$ cat src/rtl/dl_crc_pkg.sv
`default_nettype none
// ============================================================================
// Module      : dl_crc_pkg
// Description : Shared types and well-known polynomial presets for the
//               dl_crc streaming CRC blocks.
// Revision    : 1.0 - initial release
// ============================================================================
package dl_crc_pkg;

    // Frame tracking state of the accumulator
    typedef enum logic [0:0] {
        IDLE  = 1'b0,
        ACCUM = 1'b1
    } crc_state_e;

    // CRC-32/MPEG-2: non-reflected, all-ones seed, no output inversion
    localparam logic [31:0] CRC32_MPEG2_POLY   = 32'h04C1_1DB7;
    localparam logic [31:0] CRC32_MPEG2_INIT   = 32'hFFFF_FFFF;
    localparam logic [31:0] CRC32_MPEG2_XOROUT = 32'h0000_0000;

    // CRC-16/CCITT-FALSE: non-reflected, all-ones seed, no output inversion
    localparam logic [15:0] CRC16_CCITT_POLY   = 16'h1021;
    localparam logic [15:0] CRC16_CCITT_INIT   = 16'hFFFF;
    localparam logic [15:0] CRC16_CCITT_XOROUT = 16'h0000;

endpackage : dl_crc_pkg
`default_nettype wire

$ cat src/rtl/dl_crc_step.sv
`default_nettype none
// ============================================================================
// Module      : dl_crc_step
// Description : Combinational CRC update over one DATA_WIDTH word,
//               MSB-first, fully unrolled into a chain of XOR stages.
// Revision    : 1.0 - initial release
// ============================================================================
module dl_crc_step
    import dl_crc_pkg::*;
#(
    parameter int                   DATA_WIDTH = 8,
    parameter int                   CRC_WIDTH  = 32,
    parameter logic [CRC_WIDTH-1:0] POLY       = CRC32_MPEG2_POLY
) (
    input  logic [CRC_WIDTH-1:0]  crc_in,
    input  logic [DATA_WIDTH-1:0] data_in,
    output logic [CRC_WIDTH-1:0]  crc_out
);

    // w_stage[i] is the CRC after the first i data bits have been folded in
    logic [CRC_WIDTH-1:0] w_stage [DATA_WIDTH+1];

    assign w_stage[0] = crc_in;

    // One stage per data bit; bit DATA_WIDTH-1 enters first
    for (genvar i = 0; i < DATA_WIDTH; i++) begin : g_bit
        logic                 w_fb;
        logic [CRC_WIDTH-1:0] w_shift;
        logic [CRC_WIDTH-1:0] w_mask;

        dl_xor #(.WIDTH(1)) u_fb (
            .i_a (w_stage[i][CRC_WIDTH-1]),
            .i_b (data_in[DATA_WIDTH-1-i]),
            .o_y (w_fb)
        );

        assign w_shift = w_stage[i] << 1;
        assign w_mask  = w_fb ? POLY : '0;

        dl_xor #(.WIDTH(CRC_WIDTH)) u_fold (
            .i_a (w_shift),
            .i_b (w_mask),
            .o_y (w_stage[i+1])
        );
    end : g_bit

    assign crc_out = w_stage[DATA_WIDTH];

endmodule : dl_crc_step
`default_nettype wire

$ cat src/rtl/dl_xor.sv
`default_nettype none
// ============================================================================
// Module      : dl_xor
// Description : Bitwise XOR primitive of the dl_xor layer.
// Revision    : 1.0 - initial release
// ============================================================================
module dl_xor #(
    parameter int WIDTH = 1
) (
    input  logic [WIDTH-1:0] i_a,
    input  logic [WIDTH-1:0] i_b,
    output logic [WIDTH-1:0] o_y
);

    assign o_y = i_a ^ i_b;

endmodule : dl_xor
`default_nettype wire

$ cat src/rtl/dl_crc_accum.sv
`default_nettype none
// ============================================================================
// Module      : dl_crc_accum
// Description : Streaming CRC accumulator. Folds one word per cycle into a
//               running CRC and presents the finished frame CRC over a
//               valid/ready output that is held until consumed.
// Revision    : 1.0 - initial release
// ============================================================================
module dl_crc_accum
    import dl_crc_pkg::*;
#(
    parameter int                   DATA_WIDTH = 8,
    parameter int                   CRC_WIDTH  = 32,
    parameter logic [CRC_WIDTH-1:0] POLY       = CRC32_MPEG2_POLY,
    parameter logic [CRC_WIDTH-1:0] INIT       = CRC32_MPEG2_INIT,
    parameter logic [CRC_WIDTH-1:0] XOR_OUT    = CRC32_MPEG2_XOROUT
) (
    input  logic                  clk,
    input  logic                  rst,
    input  logic                  in_valid,
    output logic                  in_ready,
    input  logic [DATA_WIDTH-1:0] in_data,
    input  logic                  in_first,
    input  logic                  in_last,
    output logic                  out_valid,
    input  logic                  out_ready,
    output logic [CRC_WIDTH-1:0]  out_crc,
    output logic                  busy
);

    crc_state_e           r_state;
    logic [CRC_WIDTH-1:0] r_crc;
    logic                 r_out_valid;
    logic [CRC_WIDTH-1:0] r_out_crc;

    logic                 w_accept;
    logic                 w_pop;
    logic                 w_start;
    logic [CRC_WIDTH-1:0] w_base;
    logic [CRC_WIDTH-1:0] w_next;

    // A held result blocks input unless it is being popped this cycle,
    // which also freezes crc_reg and state under backpressure.
    assign in_ready = !r_out_valid || out_ready;
    assign w_accept = in_valid && in_ready;
    assign w_pop    = r_out_valid && out_ready;

    // Any word taken in IDLE opens a frame; in_first mid-frame restarts it
    assign w_start  = (r_state == IDLE) || in_first;
    assign w_base   = w_start ? INIT : r_crc;

    dl_crc_step #(
        .DATA_WIDTH (DATA_WIDTH),
        .CRC_WIDTH  (CRC_WIDTH),
        .POLY       (POLY)
    ) u_step (
        .crc_in  (w_base),
        .data_in (in_data),
        .crc_out (w_next)
    );

    // Frame FSM, running CRC and output holding register
    always_ff @(posedge clk) begin
        if (rst) begin
            r_state     <= IDLE;
            r_crc       <= INIT;
            r_out_valid <= 1'b0;
            r_out_crc   <= '0;
        end else begin
            if (w_pop) begin
                r_out_valid <= 1'b0;
            end
            if (w_accept) begin
                if (in_last) begin
                    r_out_crc   <= w_next ^ XOR_OUT;
                    r_out_valid <= 1'b1;
                    r_crc       <= INIT;
                    r_state     <= IDLE;
                end else begin
                    r_crc       <= w_next;
                    r_state     <= ACCUM;
                end
            end
        end
    end

    assign out_valid = r_out_valid;
    assign out_crc   = r_out_crc;
    assign busy      = (r_state == ACCUM);

endmodule : dl_crc_accum
`default_nettype wire
$ cat config.mk
export PLATFORM = ihp-sg13g2
export DESIGN_NAME = dl_crc_accum
export DESIGN_NICKNAME = d
export VERILOG_FILES = /design/src/rtl/dl_crc_pkg.sv /design/src/rtl/dl_crc_step.sv /design/src/rtl/dl_xor.sv /design/src/rtl/dl_crc_accum.sv
export SDC_FILE = /design/constraint.sdc
export NUM_CORES = 1
export LEC_CHECK = 0
export BUFFER_PORTS_ARGS = -buffer_cell sg13g2_buf_2
export CAP_MARGIN = 20
export CORE_ASPECT_RATIO = 0.6
export CORE_MARGIN = 24
export CORE_UTILIZATION = 50
export DETAILED_ROUTE_END_ITERATION = 10
export GPL_TIMING_DRIVEN = 0
export PLACE_DENSITY = 0.74
export SYNTH_ARGS = -nofsm -noshare
export SYNTH_HDL_FRONTEND = slang
export SYNTH_SLANG_ARGS = --single-unit
$ cat constraint.sdc
create_clock -name clk -period 1.5 [get_ports clk]
set_clock_uncertainty 0.05 [all_clocks]
set_input_delay 0.075 -clock clk [delete_from_list [all_inputs] [get_ports clk]]
set_output_delay 0.075 -clock clk [all_outputs]
set_load 0.05 [all_outputs]
==> results of run 1 <==
-- kinds of logic (layout without fill, tap and decap cells) --
family	Yosys count	after routing	synth area share, %
xor+xnor	100	100	21.2
other cells	1	66	0.106
flops	66	66	47.3
simple gates	126	126	14.7
compound gates	67	67	10.1
buf+inv	63	206	6.56
-- what timing repair did --
action / in CTS / in global routing
pin swaps: 17 / 30
hold buffers: 2 / 0
resized for setup: 30 / 26
setup buffers: 20 / 33
hold endpoints to repair: 1 / 0
setup endpoints to repair: 56 / 49
-- registers in the layout, summed over array words and instances (netlist names) --
register / count
out_valid: 1
busy: 1
r_crc: 32
out_crc: 32
-- metal layers --
metal,GRT usage [%],vias up,share of wire (%)
Metal4,0.304,4,3.7
Metal1,-,1735,-
Metal5,0.128,-,0.30
Metal2,16.8,1553,47
Metal3,14.1,99,49
-- report_power, final --
part | internal, µW | total, µW | switching (µW)
combinational | 404 | 974 | 570
sequential | 2460 | 2510 | 59.0
clock | 1620 | 2280 | 656
-- through the flow --
step	utilization [%]	power (µW)	setup WS [ps]	cell area, µm²	setup TNS [ps]
finish	72.1	5770	-11.2	9450	-11.2
detailed placement	59.8	3310	-709	7840	-18080
CTS	68.5	5680	-9.11	8980	-9.11
global route	72.1	5970	-128	9450	-1330
global placement	58.8	3280	-462	7700	-5900
floorplan	-	3080	-144	7310	-524
-- worst max-delay path by stage --
stage,to
3_3_place_gp,out_crc[12]$_SDFFE_PP0P_
2_1_floorplan,out_crc[12]$_SDFFE_PP0P_
6_report,out_crc[6]$_SDFFE_PP0P_
5_1_grt,out_crc[6]$_SDFFE_PP0P_
4_1_cts,out_crc[12]$_SDFFE_PP0P_
3_5_place_dp,r_crc[27]$_SDFFE_PP1P_
-- cell type report --
cell class                      instances  share of cell area [%]
Clock inverter                         14                   0.806
Tie cell                               66                    5.07
Timing Repair Buffer                  117                    12.3
Sequential cell                        66                    34.3
Inverter                               28                    1.61
Buffer                                 30                    4.13
Multi-Input combinational cell        293                    33.8
Clock buffer                           17                    7.93
-- Yosys cell counts, drive strengths merged --
| cell type | instances | share of area (%) |
|---|---|---|
| a21oi | 2 | 0.27 |
| a221oi | 6 | 1.3 |
| a22oi | 26 | 4.1 |
| and2 | 1 | 0.13 |
| buf | 35 | 4.3 |
| dfrbpq | 66 | 47 |
| inv | 28 | 2.2 |
| nand2 | 36 | 3.8 |
| nand2b | 7 | 1.0 |
| nor2 | 47 | 5.0 |
| nor2b | 3 | 0.40 |
| nor3 | 4 | 0.53 |
| nor4 | 2 | 0.32 |
| o21ai | 33 | 4.4 |
| or2 | 26 | 3.5 |
| tiehi | 1 | 0.11 |
| xnor2 | 78 | 17 |
| xor2 | 22 | 4.7 |
-- layout by cell type, fill, tap and decap left out --
cell / count
a21oi_2: 1
inv_1: 42
nor2_1: 34
nand2_1: 36
dfrbpq_1: 60
a21oi_1: 1
dfrbpq_2: 6
nor2_2: 13
buf_1: 72
dlygate4sd3_1: 2
nand2b_1: 6
o21ai_1: 33
or2_1: 26
xnor2_1: 78
a22oi_1: 26
a221oi_1: 6
xor2_1: 22
buf_4: 5
nor2b_1: 3
buf_2: 57
tiehi: 66
buf_8: 5
nand2b_2: 1
and2_1: 1
nor3_1: 4
nor4_1: 2
buf_16: 23
-- critical path: stages (launching register included) --
cell      delay (ps)
dfrbpq_2         200
buf_2             90
xnor2_1          130
nor2_2           100
xnor2_1          190
xor2_1           190
xnor2_1          200
xor2_1           170
o21ai_1           70
==> results.json, run 1 <==
{
  "first_pass_iters": 4,
  "clk_path_buf_depth": 2,
  "floorplan.rows": 23,
  "min-delay-start": "in_data[0]",
  "arrival_ps": 1640,
  "start_util_pct": 52.1,
  "ant_nets": 0,
  "pin_count": 49,
  "drt_iter0_markers": 262,
  "floorplan.die.width_um": 199,
  "taps": 0,
  "grt_overflow": 0,
  "nNetsFinal": 633,
  "hold_path_depth": 4,
  "cts-buffers-inserted": 17,
  "ys_seq_elements": 66,
  "gp_congestion": 0.518,
  "whs_endpoint": "r_crc[22]$_SDFFE_PP1P_",
  "vias_per_cell": 5.37,
  "ys_seq_area_share_pct": 47.3,
  "synth.lib_cells_used.distinct": 23,
  "hold_viol": 0,
  "r2r_cells": 8,
  "coreArea_um2": 13100,
  "reg2reg_to": "out_crc[6]$_SDFFE_PP0P_",
  "fmax_mhz": 662,
  "drv_fanout": 1,
  "wl_metal4_um": 590,
  "r2r-start": "r_crc[30]$_SDFFE_PP1P_",
  "area_growth_syn_to_layout_pct": 38.3,
  "startpoint_type": "flip-flop",
  "wirelength_um": 16100,
  "yosys_warnings": 1,
  "routedWlPerCell_um": 25.5,
  "via_count": 3391,
  "r2r_setup_slack_ps": -10,
  "stdcell_count": 631,
  "hpwl_um": 12100,
  "track_usage_pct": 7.77,
  "finalWorstSetupSlack_ps": -11.2,
  "endpoint_kind": "flip-flop",
  "slew_viol_final": 0,
  "io_buffers": 43,
  "drive_above_1_share_pct": 17.6,
  "powerDensity_nw_per_um2": 610,
  "avgSynthCellArea_um2": 16.2,
  "seqCellArea_um2": 3240,
  "p_leak_uw": 0.301,
  "tightestPinTransition_ps": 234,
  "crit_start": "r_crc[30]$_SDFFE_PP1P_",
  "antenna_cells": 0,
  "post-route-drc-count": 0,
  "grt_max_degree": 17,
  "timing.hold.ws_ps": 84.5,
  "grt_pass1_wl_um": 23600,
  "syn_area_um2": 6830,
  "clock-sinks": 66,
  "setup_violations": 1,
  "cts_max_level": 4,
  "violations": "max-fanout violations, negative setup slack",
  "crit_fanout": 5,
  "layout_worst_path_cycle_share_pct": 101,
  "grt_pass1_vias": 3365,
  "status": "complete, but fails checks",
  "critical_path_class": "reg -> reg",
  "antenna_found_initial": 0,
  "relSlewSlack_pct": 90.7,
  "post-route-min-period_ps": 1510,
  "multiInputGateArea_um2": 3190,
  "fillerInstances": 598,
  "die_y_um": 139,
  "drv_cap": 0,
  "clk_root_buffer_cell": "buf_8",
  "wl_metal2_um": 7590,
  "peakVddDrop_uv": 6100,
  "netlist_instances": 423,
  "clk_latency_ps": 300,
  "wl_metal3_um": 7890,
  "rsz0062_at_grt": "true",
  "cts_tree": "built",
  "required_ps": 1630,
  "post-place-cells": 550,
  "path_clk_slew_ps": 30,
  "die-area_um2": 27600,
  "hp-class": "in -> reg"
}
(Power assumes the default switching activity.)
==> run 2, diff against run 1 <==
--- a/config.mk
+++ b/config.mk
@@ -6,13 +6,14 @@
 export NUM_CORES = 1
 export LEC_CHECK = 0
 export BUFFER_PORTS_ARGS = -buffer_cell sg13g2_buf_2
-export CAP_MARGIN = 20
+export CAP_MARGIN = 10
 export CORE_ASPECT_RATIO = 0.6
 export CORE_MARGIN = 24
 export CORE_UTILIZATION = 50
 export DETAILED_ROUTE_END_ITERATION = 10
 export GPL_TIMING_DRIVEN = 0
-export PLACE_DENSITY = 0.74
+export PLACE_DENSITY = 0.72
 export SYNTH_ARGS = -nofsm -noshare
 export SYNTH_HDL_FRONTEND = slang
+export SYNTH_HIERARCHICAL = 1
 export SYNTH_SLANG_ARGS = --single-unit
==> run 2 against run 1 <==
  * The run still ends with max-fanout violations, negative setup slack unresolved
  * Final cell count is 65% higher
  * Clock-buffer cell count stayed put
  * Synthesized area is 49% higher
  * Critical path type unchanged
  * Via count is 44% higher
  * Largest power group is now combinational logic
==> results.json, run 2 <==
{
  "hpwl_um": 17300,
  "setup_violations": 64,
  "coreArea_um2": 19500,
  "path_clk_slew_ps": 30,
  "layout_common_cells": "xor2_1 (264), tielo (152), buf_2 (84), buf_1 (82), tiehi (66)",
  "avgSynthCellArea_um2": 16.1,
  "violations": "max-fanout violations, negative setup slack",
  "taps": 0,
  "arrival_ps": 2830,
  "slowest_delay_ps": 190,
  "first_pass_iters": 4,
  "final_cell_area_um2": 14700,
  "floorplan.die.width_um": 232,
  "top_layer_used": "Metal5",
  "layout_commonest_cell": "xor2_1",
  "yosys-top-cells-area": "xor2_1 (38%), dfrbpq_1 (32%), a21oi_1 (5.9%)",
  "nNetsFinal": 1043,
  "p_leak_uw": 0.417,
  "grt_pass1_wl_um": 36200,
  "startpoint_type": "flip-flop",
  "finalWorstSetupSlack_ps": -1210,
  "die-area_um2": 36900,
  "yosys_warnings": 20,
  "clock-sinks": 66,
  "netlist_instances": 633,
  "antenna_found_initial": 0,
  "fin_tns_setup_ps": -69540,
  "post-route-drc-count": 0,
  "via_count": 4867,
  "synth.most_common_cell": "xor2_1",
  "rsz0062_at_grt": "true",
  "drive_above_1_share_pct": 19.6,
  "relSlewSlack_pct": 88.7,
  "track_usage_pct": 8.57,
  "endpoint_kind": "flip-flop",
  "grt_pass1_vias": 5118,
  "die_y_um": 159,
  "crit_top_cell": "xor2_1",
  "drv_cap": 0,
  "cts_max_level": 4,
  "start_util_pct": 52.3,
  "floorplan.rows": 28,
  "clk_path_buf_depth": 2,
  "drv_fanout": 1,
  "dpl-instance-area_um2": 12600,
  "peakVddDrop_uv": 14700,
  "area_growth_syn_to_layout_pct": 44.1,
  "clk_root_buffer_cell": "buf_8",
  "critical_path.cell_chain": "nor2b_2 > buf_8 > buf_16 > buf_2 > buf_8 > buf_8 > nand2b_1 > xor2_1 > xor2_1 > xor2_1 > xor2_1 > xor2_1 > buf_2 > buf_8 > buf_1 > xor2_1 > xor2_1 > xor2_1 > xor2_1 > buf_1 > nor3_2 > a21oi_1",
  "wirelength_um": 23900,
  "critical_path_class": "reg -> reg",
  "syn_area_um2": 10200,
  "grt_overflow": 0,
  "fillerInstances": 828,
  "layout_worst_path_cycle_share_pct": 181,
  "tightestPinTransition_ps": 284,
  "wl_metal2_um": 12800,
  "powerDensity_nw_per_um2": 738,
  "cts-buffers-inserted": 17,
  "critical_path.top_delay_family": "XOR/XNOR gates",
  "critPathBufInv": 9,
  "critPathSlowestCell": "dfrbpq_2",
  "status": "complete, but fails checks",
  "grt_max_degree": 17,
  "wl_metal3_um": 10400,
  "finalPower_uw": 10800,
  "gp_congestion": 0.498,
  "cts_tree": "built",
  "synthTopCellsByCount": "xor2_1 (264), a21oi_1 (66), dfrbpq_1 (66), nor2b_1 (65), nor3_1 (33)",
  "ys_seq_area_share_pct": 31.7,
  "hold_viol": 0,
  "drt_iter0_markers": 322,
  "synth_flop_cell": "dfrbpq_1",
  "ys_seq_elements": 66,
  "antenna_cells": 0,
  "fmax_mhz": 369,
  "ant_nets": 0,
  "required_ps": 1630,
  "clk_latency_ps": 300,
  "io_buffers": 45,
  "slew_viol_final": 0,
  "vias_per_cell": 4.68,
  "hp-class": "in -> reg",
  "crit_fanout": 6,
  "pin_count": 49,
  "wl_metal4_um": 648,
  "post-route-min-period_ps": 2710,
  "yosysTopAreaCellShare_pct": 37.6,
  "yosysTopAreaCell": "xor2_1",
  "synth.lib_cells_used.distinct": 18,
  "routedWlPerCell_um": 23.0
}
run 2: cell types whose count changed in the layout (fill, tap and decap cells not counted), moves of 26 or more:
cell and delta:
nor2b_2 +28, a22oi_1 -26, nand2_1 -35, xnor2_1 -78, mux2_1 +32, nor2b_1 +35
nor2_1 -34, a21oi_1 +50, inv_1 -28, buf_2 +27, tielo +152, nor3_2 +27
o21ai_1 -33, xor2_1 +242
run 2: cell families (layout without fill, tap and decap cells):
kind of cell,Yosys count,count (layout),share of synthesized area [%]
xor gates and xnor gates,264,264,37.6
AOI/OAI and AO/OA,66,66,5.87
and+or+nand+nor,166,166,14.8
muxes,32,32,5.69
other,2,218,0.142
buffers and inverters,37,229,4.20
DFF,66,66,31.7
run 2: final timing paths:
check	cells past startpoint	slack, ps	to	start
max	22	-1210	r_crc[26]$_SDFFE_PP1P_	busy$_SDFFE_PP0P_
min	3	30	r_crc[19]$_SDFFE_PP1P_	in_last
max reg2reg	22	-1210	r_crc[26]$_SDFFE_PP1P_	busy$_SDFFE_PP0P_
min reg2reg	2	330	out_crc[27]$_SDFFE_PP0P_	out_crc[27]$_SDFFE_PP0P_
run 2: what timing repair did:
| item | in CTS | in global routing |
|---|---|---|
| pin swaps | 62 | 71 |
| setup endpoints to repair | 64 | 64 |
| hold buffers | 2 | 0 |
| endpoints found under the hold margin | 3 | 0 |
| setup buffers | 52 | 23 |
| resized for setup | 96 | 57 |
run 2: routing by layer:
metal   GRT usage [%]  up-vias
Metal5              0        -
Metal2           21.0     2087
Metal4              0        4
Metal3           14.0      113
Metal1              -     2663
run 2: where the power goes:
group	internal, µW	switching [µW]
registers	2830	117
logic	2940	2600
clock network	1620	729
total	7390	3450
run 2: layout make-up:
type | count | area (µm²) | share of cell area, %
Sequential cell | 66 | 3240 | 22.0
Timing Repair Buffer | 161 | 1700 | 11.6
Multi-Input combinational cell | 528 | 6910 | 47.0
Clock buffer | 17 | 749 | 5.10
Clock inverter | 14 | 76.2 | 0.519
Buffer | 37 | 445 | 3.02
Tie cell | 218 | 1580 | 10.8
run 2: worst reg2reg max path: cells and delay by family (launching register included):
| family | cells | stage delay (ps) |
|---|---|---|
| compound gates | 1 | 90 |
| buf+inv | 9 | 760 |
| xor+xnor | 9 | 1280 |
| flops | 1 | 190 |
| simple gates | 3 | 230 |
run 2: metrics by stage:
stage               hold slack, ps  setup slack (ps)  util [%]  cells
detailed placement             243             -1900      64.4    943
CTS                           7.30             -1180      73.4   1024
floorplan                      236             -1700         -    849
global route                  21.2             -1390      75.3   1041
global placement               244             -2670      62.5    894
finish                        29.7             -1210      75.3   1041
